==> src/rtl/if_fetch_stage.sv <==
// Instruction-fetch stage: issues imem reads at PC, drives the PC advance enable,
// and owns the IF/ID pipeline latch (instr, pc, pc+4, valid).
module if_fetch_stage #(
    parameter logic [5:0]  HALT_OP   = 6'b111111,
    parameter logic [31:0] NOP_INSTR = 32'h0000_0000
) (
    input  logic        CLK,
    input  logic        nRST,
    input  logic [31:0] PC,
    input  logic        flush,
    input  logic        halt,
    input  logic        id_stall,
    input  logic        ihit,
    input  logic [31:0] iload,
    output logic        imemREN,
    output logic [31:0] imemaddr,
    output logic        pc_adv,
    output logic        ifid_valid,
    output logic [31:0] ifid_instr,
    output logic [31:0] ifid_pc,
    output logic [31:0] ifid_npc
);

    typedef enum logic [1:0] {
        FETCH  = 2'd0,
        DRAIN  = 2'd1,
        HALTED = 2'd2
    } state_t;

    state_t      state_q, state_d;
    logic [31:0] drain_addr_q, drain_addr_d;
    logic        valid_q, valid_d;
    logic [31:0] instr_q, instr_d;
    logic [31:0] pc_q, pc_d;
    logic [31:0] npc_q, npc_d;

    // State register, drain address and IF/ID latch
    always_ff @(posedge CLK or negedge nRST) begin
        if (!nRST) begin
            state_q      <= FETCH;
            drain_addr_q <= 32'h0000_0000;
            valid_q      <= 1'b0;
            instr_q      <= NOP_INSTR;
            pc_q         <= 32'h0000_0000;
            npc_q        <= 32'h0000_0000;
        end else begin
            state_q      <= state_d;
            drain_addr_q <= drain_addr_d;
            valid_q      <= valid_d;
            instr_q      <= instr_d;
            pc_q         <= pc_d;
            npc_q        <= npc_d;
        end
    end

    // Next-state, latch update and memory/PC-control outputs
    always_comb begin
        state_d      = state_q;
        drain_addr_d = drain_addr_q;
        valid_d      = valid_q;
        instr_d      = instr_q;
        pc_d         = pc_q;
        npc_d        = npc_q;
        imemREN      = 1'b1;
        imemaddr     = PC;
        pc_adv       = 1'b0;

        case (state_q)
            FETCH: begin
                if (halt) begin
                    if (!id_stall) begin
                        valid_d = 1'b0;
                        instr_d = NOP_INSTR;
                    end else begin
                        valid_d = valid_q;
                    end
                    state_d = HALTED;
                end else if (flush) begin
                    // Flush overrides stall; a miss leaves a stale request in flight.
                    pc_adv  = 1'b1;
                    valid_d = 1'b0;
                    instr_d = NOP_INSTR;
                    if (!ihit) begin
                        drain_addr_d = PC;
                        state_d      = DRAIN;
                    end else begin
                        state_d = FETCH;
                    end
                end else if (id_stall) begin
                    valid_d = valid_q;
                end else if (ihit) begin
                    pc_adv  = 1'b1;
                    valid_d = 1'b1;
                    instr_d = iload;
                    pc_d    = PC;
                    npc_d   = PC + 32'd4;
                    if (iload[31:26] == HALT_OP) begin
                        state_d = HALTED;
                    end else begin
                        state_d = FETCH;
                    end
                end else begin
                    valid_d = 1'b0;
                    instr_d = NOP_INSTR;
                end
            end

            DRAIN: begin
                // Hold the stale address until memory answers it.
                imemaddr = drain_addr_q;
                if (halt) begin
                    if (!id_stall) begin
                        valid_d = 1'b0;
                        instr_d = NOP_INSTR;
                    end else begin
                        valid_d = valid_q;
                    end
                    state_d = HALTED;
                end else if (flush) begin
                    pc_adv  = 1'b1;
                    valid_d = 1'b0;
                    instr_d = NOP_INSTR;
                end else begin
                    if (!id_stall) begin
                        valid_d = 1'b0;
                        instr_d = NOP_INSTR;
                    end else begin
                        valid_d = valid_q;
                    end
                    if (ihit) begin
                        state_d = FETCH;
                    end else begin
                        state_d = DRAIN;
                    end
                end
            end

            HALTED: begin
                imemREN = 1'b0;
                if (!id_stall) begin
                    valid_d = 1'b0;
                    instr_d = NOP_INSTR;
                end else begin
                    valid_d = valid_q;
                end
            end

            default: begin
                state_d = FETCH;
                valid_d = 1'b0;
                instr_d = NOP_INSTR;
            end
        endcase
    end

    assign ifid_valid = valid_q;
    assign ifid_instr = instr_q;
    assign ifid_pc    = pc_q;
    assign ifid_npc   = npc_q;

endmodule

==> config.mk <==
export PLATFORM = asap7
export DESIGN_NAME = if_fetch_stage
export DESIGN_NICKNAME = d
export VERILOG_FILES = /design/src/rtl/if_fetch_stage.sv
export SDC_FILE = /design/constraint.sdc
export NUM_CORES = 1
export LEC_CHECK = 0
export ABC_AREA = 1
export BUFFER_PORTS_ARGS = -buffer_cell BUFx2_ASAP7_75t_R
export CAP_MARGIN = 30
export CORE_MARGIN = 2
export CORE_UTILIZATION = 25
export CORNER = TC
export DETAILED_ROUTE_END_ITERATION = 16
export GPL_TIMING_DRIVEN = 0
export PLACE_DENSITY = 0.46
export SYNTH_ARGS = -nofsm -noshare
export SYNTH_HDL_FRONTEND = slang
export SYNTH_SLANG_ARGS = --single-unit
==> constraint.sdc <==
# times in ps, capacitances in fF
create_clock -name CLK -period 330 [get_ports CLK]
set_clock_uncertainty 15 [all_clocks]
set_input_delay 49.5 -clock CLK [delete_from_list [all_inputs] [get_ports CLK]]
set_output_delay 49.5 -clock CLK [all_outputs]
set_load 5 [all_outputs]
# Yosys cells after proc, flatten, opt, wreduce, memory -nomap -nowiden
# Index checks and enable logic that the tools add are counted.
[word_totals]
inputBits = 70
output_inout_bits = 131
register_bits = 131
elab_cells = 55
[classes]
eq_ne = 6
add_sub_neg = 1
mux = 33
n_bitwise = 5
reduce_logical = 4
[ops]
columns = ["operator", "count"]
rows = [
  ["two-way mux 32 bit", 8],
  ["one-hot mux 32 bit (3 select lines)", 1],
  ["adder 32 x 3 -> 32 bit (second input constant)", 1],
  ["two-way mux 1 bit", 14],
  ["two-way mux 2 bit", 7],
  ["inequality test 4 bit (second input constant)", 2],
  ["AND reduction 4 bit", 2],
  ["equality test 6 bit (second input constant)", 1],
  ["one-hot mux 2 bit (3 select lines)", 1],
  ["NOT 1 bit", 5],
  ["AND reduction 5 bit", 1],
  ["inequality test 3 bit (second input constant)", 1],
  ["one-hot mux 1 bit (3 select lines)", 1],
  ["equality test 2 x 1 -> 1 bit (second input constant)", 1],
  ["equality test 2 bit (second input constant)", 1],
  ["logical NOT 2 bit", 1],
  ["one-hot mux 1 bit (2 select lines)", 1],
]

# Logic depth before layout (Yosys ltp)
# Gate-level depths: netlist of the first run.
[logic_depth]
depth_word = 7
ltp_mapped = 9
mapped_depth_nobuf = 8

# Worst setup path after synthesis of the first run
# Ideal clock, no wire load.
[synth_path]
path_type = "register to output"
start = "reg state_q[1]"
end = "out imemaddr[10]"
required_ps = 265.5
path_stages_with_launch = 6
arrival_ps = 231.4
path_buffers = 2
slack_ps = 34.2
cell_sequence = "DFFASRHQNx1 NAND2x1 BUFx2 BUFx2 NOR2x1 AO21x1"
[synth_between]
elab_chain_len = 2
[synth_rtl]
columns = ["element", "line", "rtl"]
rows = [
  ["from (decl)", "30", "state_t state_q, state_d;"],
  ["from (signal assigned)", "47", "state_q <= state_d;"],
  ["equality test 2 x 1 -> 1 bit", "68", "case (state_q)"],
  ["two-way mux 32 bit", "68", ""],
  ["to (decl)", "16", "output logic [31:0] imemaddr,"],
]
# Every way passes these cells.

# Worst setup path in the final report of the first run
[layout_path]
start = "reg state_q[0]"
end = "out imemaddr[21]"
# Same word-level chain as after synthesis.

==> results of run 1 <==
-- layout by cell type (no fill, tap or decap), types with 2 or more instances in the layout --
cell type / instances
AND2x2: 19
AND3x1: 7
AND4x1: 2
AO21x1: 104
AOI21x1: 14
AOI22x1: 2
BUFx10: 22
BUFx12f: 3
BUFx2: 337
BUFx24: 2
BUFx3: 45
BUFx4: 2
BUFx4f: 5
BUFx6f: 14
DFFASRHQNx1: 129
INVx1: 110
INVx2: 2
INVx3: 3
INVx4: 3
INVx5: 2
NAND2x1: 104
NAND2x2: 5
NOR2x1: 144
NOR2x2: 4
OA21x2: 35
OAI21x1: 19
OAI22x1: 34
OR2x2: 5
OR3x1: 41
TIEHIx1: 129
XNOR2x2: 10
XOR2x2: 3
-- state kept, by name, summed over array words and instances (netlist names) --
signal	cells
drain_addr_q	32
ifid_instr	32
ifid_npc	30
ifid_pc	32
ifid_valid	1
state_q	2
-- worst max-delay path: stages, from the launching register on --
cell,delay [ps]
DFFASRHQNx1,63
INVx2,15
NAND2x2,18
BUFx6f,28
BUFx12f,24
NOR2x1,11
AO21x1,24
BUFx3,24
-- report_power, final --
part / internal (mW) / total, mW / switching (mW)
Clock: 0.307 / 0.511 / 0.204
Sequential: 0.333 / 0.333 / 0.000000000000000380
Combinational: 0.0612 / 0.147 / 0.0858
-- synth_stat cells --
library cell	number	area, sq um
NOR2x1	144	12.6
DFFASRHQNx1	129	48.9
INVx1	111	4.86
NAND2x1	106	9.27
AO21x1	104	9.10
OR3x1	41	3.59
OA21x2	35	3.57
OAI22x1	34	4.96
BUFx2	31	2.26
AND2x2	19	1.66
OAI21x1	19	2.22
BUFx3	15	1.31
AOI21x1	14	1.63
XNOR2x2	10	1.60
AND3x1	7	0.612
BUFx6f	6	0.875
OR2x2	5	0.437
NOR2x2	4	0.583
NAND2x2	3	0.437
XOR2x2	3	0.481
AND4x1	2	0.204
AOI22x1	2	0.292
BUFx4f	2	0.233
INVx2	2	0.117
AND2x4	1	0.146
AO22x1	1	0.131
AOI211x1	1	0.175
INVx3	1	0.0729
INVx4	1	0.0875
NAND3x1	1	0.160
NOR3x1	1	0.160
OR4x1	1	0.102
TIEHIx1	1	0.0437
-- cells by family after synthesis --
kind of cell / after synthesis / share of synthesized area (%)
AND/OR/NAND/NOR: 335 / 26.5
buffers and inverters: 169 / 8.69
AO/OA/AOI/OAI: 210 / 19.6
flip-flops: 129 / 43.3
other: 1 / 0.0387
XOR/XNOR: 13 / 1.85
-- cell type report --
cell class / count / area (sq um) / share of cell area [%]
multi-input combinational: 558 / 54.2 / 34.7
sequential: 129 / 48.9 / 31.3
timing repair buffer: 350 / 27.3 / 17.4
tie: 129 / 5.64 / 3.61
buffer: 53 / 5.31 / 3.39
inverter: 115 / 5.18 / 3.31
clock buffer: 27 / 4.88 / 3.12
tap: 156 / 4.55 / 2.91
clock inverter: 5 / 0.437 / 0.280
-- final timing paths --
| check | cells past startpoint | to | from |
|---|---|---|---|
| worst min-delay path | 5 | ifid_npc[26] | PC[26] |
| min in group asynchronous | 5 | ifid_instr[20] | nRST |
| worst max register to register | 8 | ifid_instr[22] | state_q[1] |
| worst min register to register | 1 | ifid_npc[2] | ifid_npc[2] |
| max in group asynchronous | 5 | ifid_pc[0] | nRST |
| worst max-delay path | 7 | imemaddr[21] | state_q[0] |
-- repair_timing --
| action | 4_1_cts | 5_1_grt |
|---|---|---|
| hold buffers | 139 | 5 |
| hold endpoints to repair | 158 | 6 |
| resized for setup | 64 | 3 |
| pin swaps | 4 | 3 |
| gates cloned | 2 | 0 |
| endpoints found under the setup margin | 33 | 35 |
| setup buffers | 5 | 2 |
-- per-layer routing --
layer | wire (um) | vias to the layer above | global-route usage, %
M3 | 1800 | 479 | 14.2
M2 | 1510 | 5208 | 15.5
M6 | 0 | 0 | 0
M7 | 0 | - | 0
M5 | 146 | 0 | 2.33
M4 | 309 | 129 | 3.15
M1 | - | 3579 | -
-- metrics by stage --
stage	worst slack, ps	hold WS [ps]	std cells	utilization, %
final	-36.9	7.38	1522	35.1
after global routing	-58.2	0.241	1522	35.1
after CTS	-45.6	0.0756	1516	35.0
after detailed placement	-12.6	42.0	1338	31.0
after global placement	-14.5	42.0	1336	30.8
after floorplan	34.1	13.3	985	-
==> results.md, run 1 <==
- Number of diodes: 0
- Design area: between 150 and 200 sq um
- Total CTS buffers: 17
- Final Cycle Share: 111%
- Initial core utilization: 25.3%
- Placed cell areas: roughly 140 sq um
- Worst-margin pin slew: ~150 ps
- Hold Vio Cnt, Final: 0
- Drt drc: 0
- Vias per cell: 6.17
- First-pass GRT wire length: 5600 um
- Status: finished with violations
- Flop-to-flop setup slack: around 12 ps
- Nets: around 1400
- Io pins: 201
- Global route overflow: 0
- Share of cells above drive strength 1: between 30% and 40%
- Post-route ant nets: 0
- Fmax: roughly 2.7 GHz
- Unique masters post-synth: 33
- Hold Crit Class: in -> reg
- Worst skew pair latency: between 80 and 90 ps
- Clock-pin slew on the worst setup and hold paths: ~15 ps
- CTS H-Tree Depth: 4
- Violated checks: setup timing
- Sequential-to-total area share from yosys stat: a little over two fifths
- Routed WL: 3770 um
- Fin crit period: around 370 ps
- Num Clock Sinks: around 130
- Fill count: about 2300
- Final setup margin: -36.9 ps
- Pre-antenna DRT Iters: 4
- Overall Power: a little under 1 mW
- PwrDens: approximately 6300 nW/um^2
- Maximum buffer depth of the clock tree: 2
- Core area: between 400 and 500 sq um
- Setup crit start kind: register
- Syn. warnings: 1
- Die ar.: around 640 sq um
- Total negative slack: -1112 ps
- DIE WIDTH: 25.2 um
- RSZ-0062 raised after global routing: true
- Mapped Area: 113 sq um
- Slew Limit Fails: 0
- Crit path kind: reg -> out
- Dpl hpwl: 2730 um
- Syn avg cell area: roughly 0.13 sq um
- WP data arrival: between 300 and 400 ps
- Final setup violation count: 33
- Gate Count Post-Synth: 857
- Worst Path Max Fanout: 10
- CTS tree: done
- Vias: approximately 9400
- Die H: 25.2 um
- Total GRT Usage: 7.18%
- Max cap viols: 0
- CTS Root Cell: BUFx4
- DR iter-0 viols: 139
- Data required time of the critical path: 266 ps
- LEAKAGE: between 100 and 150 nW
- FF+latch count, synth: approximately 130
- Per-cell routed wire length: ~2.5 um
- Rows: roughly 80
- Worst VDD drop: slightly below 0.003 V
- Largest net degree at the start of global routing: 51
- Vias in the first global route: around 9000
- GP Congestion: ~0.55
- Relative max-transition margin: approximately half
- Crit. End Element: primary output
- Port Buffers: a little under 200
- Layout area overhead: 38.6%
(Power assumes the default switching activity.)
==> run 2, diff against run 1 <==
--- a/config.mk
+++ b/config.mk
@@ -14,6 +14,7 @@
 export DETAILED_ROUTE_END_ITERATION = 16
 export GPL_TIMING_DRIVEN = 0
 export PLACE_DENSITY = 0.46
+export RECOVER_POWER = 100
 export SYNTH_ARGS = -nofsm -noshare
 export SYNTH_HDL_FRONTEND = slang
 export SYNTH_SLANG_ARGS = --single-unit
==> run 2 against run 1 <==
Effect of this change: the flow still finishes with violations (setup timing); sequential share of layout area is 0.22 points higher; core utilization down 0.24 points; register-to-register slack worse by 23 ps; largest power group unchanged.
==> results.md, run 2 (same netlist as run 1, synthesis figures left out) <==
- M2 WL: 1500 um
- Max cap viols: 0
- Worst skew pair latency: slightly below 90 ps
- Final setup margin: -37.4 ps
- Data required time of the critical path: around 270 ps
- Most frequent cells in the layout: BUFx2, NOR2x1, DFFASRHQNx1, TIEHIx1, INVx1
- Maximum buffer depth of the clock tree: 2
- Initial core utilization: approximately a quarter
- Global route overflow: 0
- Placed cell areas: around 140 sq um
- Relative max-transition margin: between 10% and 20%
- Crit path kind: reg -> out
- CTS H-Tree Depth: 4
- Flop-to-flop setup slack: -11 ps
- Worst Path Max Fanout: 10
- Share of cells above drive strength 1: about two fifths
- DIE WIDTH: 25.2 um
- Pre-antenna DRT Iters: 4
- Design area: approximately 160 sq um
- Most common cell after layout, fill and taps aside: BUFx2
- Fin crit period: approximately 370 ps
- CTS tree: done
- Min-Delay Endpoint: ifid_pc[31]
- Status: finished with violations
- Post-route ant nets: 0
- Total CTS buffers: 17
- Wire length on M4: approximately 320 um
- CP max-delay cell: DFFASRHQNx1
- DR iter-0 viols: 149
- WP data arrival: just over 300 ps
- Number of diodes: 0
- First-pass GRT wire length: approximately 5600 um
- Vias: about 9400
- Layout area overhead: 37.6%
- Port Buffers: 195
- Violated checks: setup timing
- Slowest cell delay on critical path: 63 ps
- Num Clock Sinks: 129
- Hold Path Cell Cnt: 4
- CTS Root Cell: BUFx4
- Core area: 446 sq um
- Dpl hpwl: between 2000 and 3000 um
- Slew Limit Fails: 0
- PwrDens: approximately 6400 nW/um^2
- Nets: about 1400
- GP Congestion: 0.547
- Worst VDD drop: 0.00296 V
- Routed WL: approximately 3800 um
- Footprint of the multi-input gates: between 50 and 60 sq um
- Final setup violation count: 70
- Largest net degree at the start of global routing: just over 50
- Fmax: 2.72 GHz
- Die ar.: 637 sq um
- Rows: a little under 80
- Clock-pin slew on the worst setup and hold paths: ~15 ps
- Critical R2R Launch: state_q[1]
- Fill count: 2284
- Drt drc: 0
- LEAKAGE: 137 nW
- Total GRT Usage: slightly above 7%
- Die H: roughly 25 um
- Vias in the first global route: around 9000
- Worst Hold Launch: PC[31]
- Crit. End Element: primary output
- M3 wire len: around 1800 um
- Hold Vio Cnt, Final: 0
- Setup crit start kind: register
- Critical path cell sequence: INVx2 > NAND2x2 > BUFx6f > BUFx12f > NOR2x1 > AO21x1 > BUFx3
- Reg2reg path depth: 8
- Hold Crit Class: in -> reg
- Flip-flop and latch area: ~49 sq um
- Worst-margin pin slew: roughly 260 ps
- RSZ-0062 raised after global routing: true
- Final Cycle Share: 111%
- Io pins: approximately 200
- Hold_ws: 7.72 ps
- Capture point of the worst reg-to-reg path: ifid_instr[22]
- Vias per cell: 6.19
- Per-cell routed wire length: 2.48 um
-- run 2: cell types whose count changed in the layout (fill, tap and decap cells not counted) --
cell	before	now
NOR2x1	144	146
BUFx3	45	43
BUFx24	2	0
AND2x4	1	0
BUFx6f	14	12
AND2x2	19	20
NOR2x2	4	2
BUFx2	337	343
-- run 2: per-stage QoR --
| step | total power, mW | utilization [%] | worst slack (ps) | std cells | TNS, ps |
|---|---|---|---|---|---|
| after floorplan | 0.404 | - | 34.1 | 985 | 0 |
| after global placement | 0.455 | 30.8 | -14.5 | 1336 | -316 |
| after detailed placement | 0.457 | 31.0 | -12.6 | 1338 | -269 |
| after CTS | 1.00 | 35.0 | -45.6 | 1516 | -1384 |
| after global routing | 1.03 | 34.8 | -58.2 | 1522 | -2919 |
| final | 0.988 | 34.8 | -37.4 | 1522 | -1362 |
-- run 2: worst max-delay path, delay by kind of cell, from the launching register on --
| kind | cells | cell delay (ps) |
|---|---|---|
| AOI/OAI and AO/OA | 1 | 24 |
| buffers and inverters | 4 | 90 |
| DFF | 1 | 63 |
| and+or+nand+nor | 2 | 29 |
-- run 2: power by group --
part / internal [mW] / leakage (nW) / switching (mW)
logic: 0.0582 / 106 / 0.0856
clock network: 0.307 / 7.66 / 0.204
registers: 0.333 / 23.1 / 0.000000000000000380
-- run 2: worst max path at each step --
stage	end	startpoint	slack, ps	cells past startpoint
6_report	imemaddr[22]	state_q[0]	-37	7
3_3_place_gp	imemaddr[11]	state_q[1]	-15	6
4_1_cts	imemaddr[28]	state_q[0]	-46	7
5_1_grt	imemaddr[21]	state_q[0]	-58	7
3_5_place_dp	imemaddr[23]	state_q[1]	-13	6
2_1_floorplan	imemaddr[10]	state_q[1]	34	5
-- run 2: routing by layer --
layer / up-vias / global-route usage, % / share of wire, %
M2: 5230 / 15.5 / 40
M6: 0 / 0 / 0
M1: 3579 / - / -
M5: 0 / 2.33 / 3.9
M4: 131 / 3.15 / 8.4
M7: - / 0 / 0
M3: 475 / 14.2 / 48
-- run 2: final cells by class --
type                    instances  area share [%]
multi-input cells             558            34.8
flip-flops and latches        129            31.5
repair buffers                350            17.1
tie cells                     129            3.63
inverters                     115            3.33
plain buffers                  53            3.30
clock buffers                  27            3.14
well taps                     156            2.93
clock inverters                 5           0.282
-- run 2: repair_timing --
action	in CTS	in global routing
setup buffers	5	2
resized for setup	64	3
endpoints found under the hold margin	158	6
setup endpoints to repair	33	35
gates cloned	2	0
pin swaps	4	3
hold buffers	139	5
==> run 3, diff against run 2 <==
--- a/config.mk
+++ b/config.mk
@@ -8,11 +8,12 @@
 export ABC_AREA = 1
 export BUFFER_PORTS_ARGS = -buffer_cell BUFx2_ASAP7_75t_R
 export CAP_MARGIN = 30
-export CORE_MARGIN = 2
+export CORE_MARGIN = 2.5
 export CORE_UTILIZATION = 25
 export CORNER = TC
 export DETAILED_ROUTE_END_ITERATION = 16
 export GPL_TIMING_DRIVEN = 0
+export HOLD_SLACK_MARGIN = 8.0
 export PLACE_DENSITY = 0.46
 export RECOVER_POWER = 100
 export SYNTH_ARGS = -nofsm -noshare
==> run 3 against run 2 <==
Effect of this change: the run still ends with setup timing unresolved; final cell count is 2.0% higher; first-iteration DRC count grew 26%; sequential share of layout area fell by 0.72 points; clock power down 4.7%; sequential power is essentially flat; via count up 2.8%; worst setup slack gained 0.34 ps; critical path type unchanged; fmax barely moved; clock-buffer cell count shrank 5.
==> results.md, run 3 (same netlist as run 1, synthesis figures left out) <==
- CTS Root Cell: BUFx4
- Fin util: a little over a third
- Number of diodes: 0
- RSZ-0062 raised after global routing: true
- Setup crit start kind: register
- Design area: 159 sq um
- GP Congestion: around 0.54
- Crit path kind: reg -> out
- Worst-margin pin slew: around 260 ps
- WP data arrival: about 300 ps
- Worst Path Max Fanout: 6
- Maximum buffer depth of the clock tree: 2
- Vias: just under 10000
- Max cap viols: 0
- Hold Crit Class: in -> reg
- Port Buffers: around 200
- Reg2reg path depth: 9
- DIE WIDTH: between 20 and 30 um
- Worst Hold Launch: PC[18]
- Worst skew pair latency: slightly below 90 ps
- Die ar.: about 700 sq um
- Pre-antenna DRT Iters: 4
- Slew Limit Fails: 0
- Final setup violation count: 73
- Relative max-transition margin: a little under 20%
- Flop-to-flop setup slack: -13 ps
- Hold_ws: ~19 ps
- Placed cell areas: ~140 sq um
- Min-Delay Endpoint: drain_addr_q[18]
- Dpl hpwl: approximately 2800 um
- Nets: between 1000 and 1500
- DR iter-0 viols: approximately 190
- Most frequent cells in the layout: BUFx2, NOR2x1, DFFASRHQNx1, TIEHIx1, INVx1
- Final setup margin: -37.1 ps
- Global route overflow: 0
- Drt drc: 0
- Placed Cells: 1336
- Clock-pin slew on the worst setup and hold paths: around 16 ps
- Crit. End Element: primary output
- Most common cell after layout, fill and taps aside: BUFx2
- Data required time of the critical path: approximately 270 ps
- CTS tree: done
- Largest net degree at the start of global routing: 52
- Die H: between 20 and 30 um
- Fmax: approximately 2.7 GHz
- Initial core utilization: approximately a quarter
- Num Clock Sinks: approximately 130
- Routed WL: about 4000 um
- First-pass GRT wire length: 5690 um
- Worst VDD drop: ~0.0037 V
- CP max-delay cell: DFFASRHQNx1
- Final Cycle Share: 111%
- Per-cell routed wire length: roughly 2.5 um
- CTS H-Tree Depth: 4
- Critical R2R Launch: state_q[1]
- PwrDens: 6080 nW/um^2
- Non-Filler Instances: around 1600
- Hold Path Cell Cnt: 4
- Most frequent CP cell: BUFx12f
- Vias per cell: a little over 6
- Layout area overhead: 40.8%
- LEAKAGE: 143 nW
- Share of cells above drive strength 1: between 40% and 50%
- Hold Vio Cnt, Final: 0
- Capture point of the worst reg-to-reg path: ifid_npc[31]
- Rows: 77
- Critical path cell sequence: INVx2 > NAND2x2 > BUFx12f > BUFx12f > NOR2x2 > AO21x1 > BUFx3
- Post-route ant nets: 0
- Slowest cell delay on critical path: 65 ps
- Io pins: around 200
- Vias in the first global route: roughly 8900
- Total GRT Usage: under 10%
- Core area: 440 sq um
- Status: finished with violations
- Overall Power: ~0.97 mW
- Fin crit period: about 370 ps
- Total CTS buffers: 17
- Violated checks: setup timing
[run 3: repair_timing]
item                                   in CTS  in global routing
endpoints found under the hold margin     166                 20
pin swaps                                   2                  1
setup endpoints to repair                  33                 34
setup buffers                               4                  0
cloned                                      2                  2
hold buffers                              166                 11
gates resized for setup                    71                 19
[run 3: layout make-up]
| class | count | area [sq um] |
|---|---|---|
| sequential | 129 | 48.9 |
| clock inverter | 10 | 1.09 |
| timing repair buffer | 382 | 29.2 |
| clock buffer | 22 | 4.20 |
| fill | 2313 | 281 |
| buffer | 54 | 5.47 |
| tap | 154 | 4.49 |
| tie | 129 | 5.64 |
| multi-input combinational | 558 | 54.8 |
| inverter | 115 | 5.16 |
[run 3: worst max-delay path: cells and delay by family (launching register included)]
kind / cells / cell delay, ps
buf+inv: 4 / 87
compound gates: 1 / 26
simple gates: 2 / 31
flops: 1 / 65
[run 3: how the worst max path moves through the flow]
| stage | start | end | cells past startpoint |
|---|---|---|---|
| floorplan | state_q[1] | imemaddr[10] | 5 |
| global placement | state_q[1] | imemaddr[27] | 6 |
| detailed placement | state_q[1] | imemaddr[27] | 6 |
| CTS | state_q[0] | imemaddr[14] | 7 |
| global route | state_q[0] | imemaddr[5] | 7 |
| finish | state_q[0] | imemaddr[11] | 7 |
[run 3: metal layers]
layer / vias up / routed length (um) / track usage (%)
M7: - / 0 / 0
M6: 0 / 0 / 0
M5: 0 / 162 / 2.47
M4: 116 / 403 / 3.55
M3: 472 / 1810 / 12.7
M2: 5446 / 1570 / 14.7
M1: 3645 / - / -
[run 3: stage by stage]
step | setup TNS [ps] | setup slack [ps]
6_report | -1355 | -37.1
3_3_place_gp | -290 | -11.7
4_1_cts | -1304 | -43.2
3_5_place_dp | -244 | -11.9
5_1_grt | -2963 | -57.3
2_1_floorplan | 0 | 34.1
[run 3: report_power, final]
| part | internal, mW | switching, mW |
|---|---|---|
| registers | 0.333 | 0.000000000000000382 |
| clock network | 0.275 | 0.211 |
| logic | 0.0606 | 0.0864 |
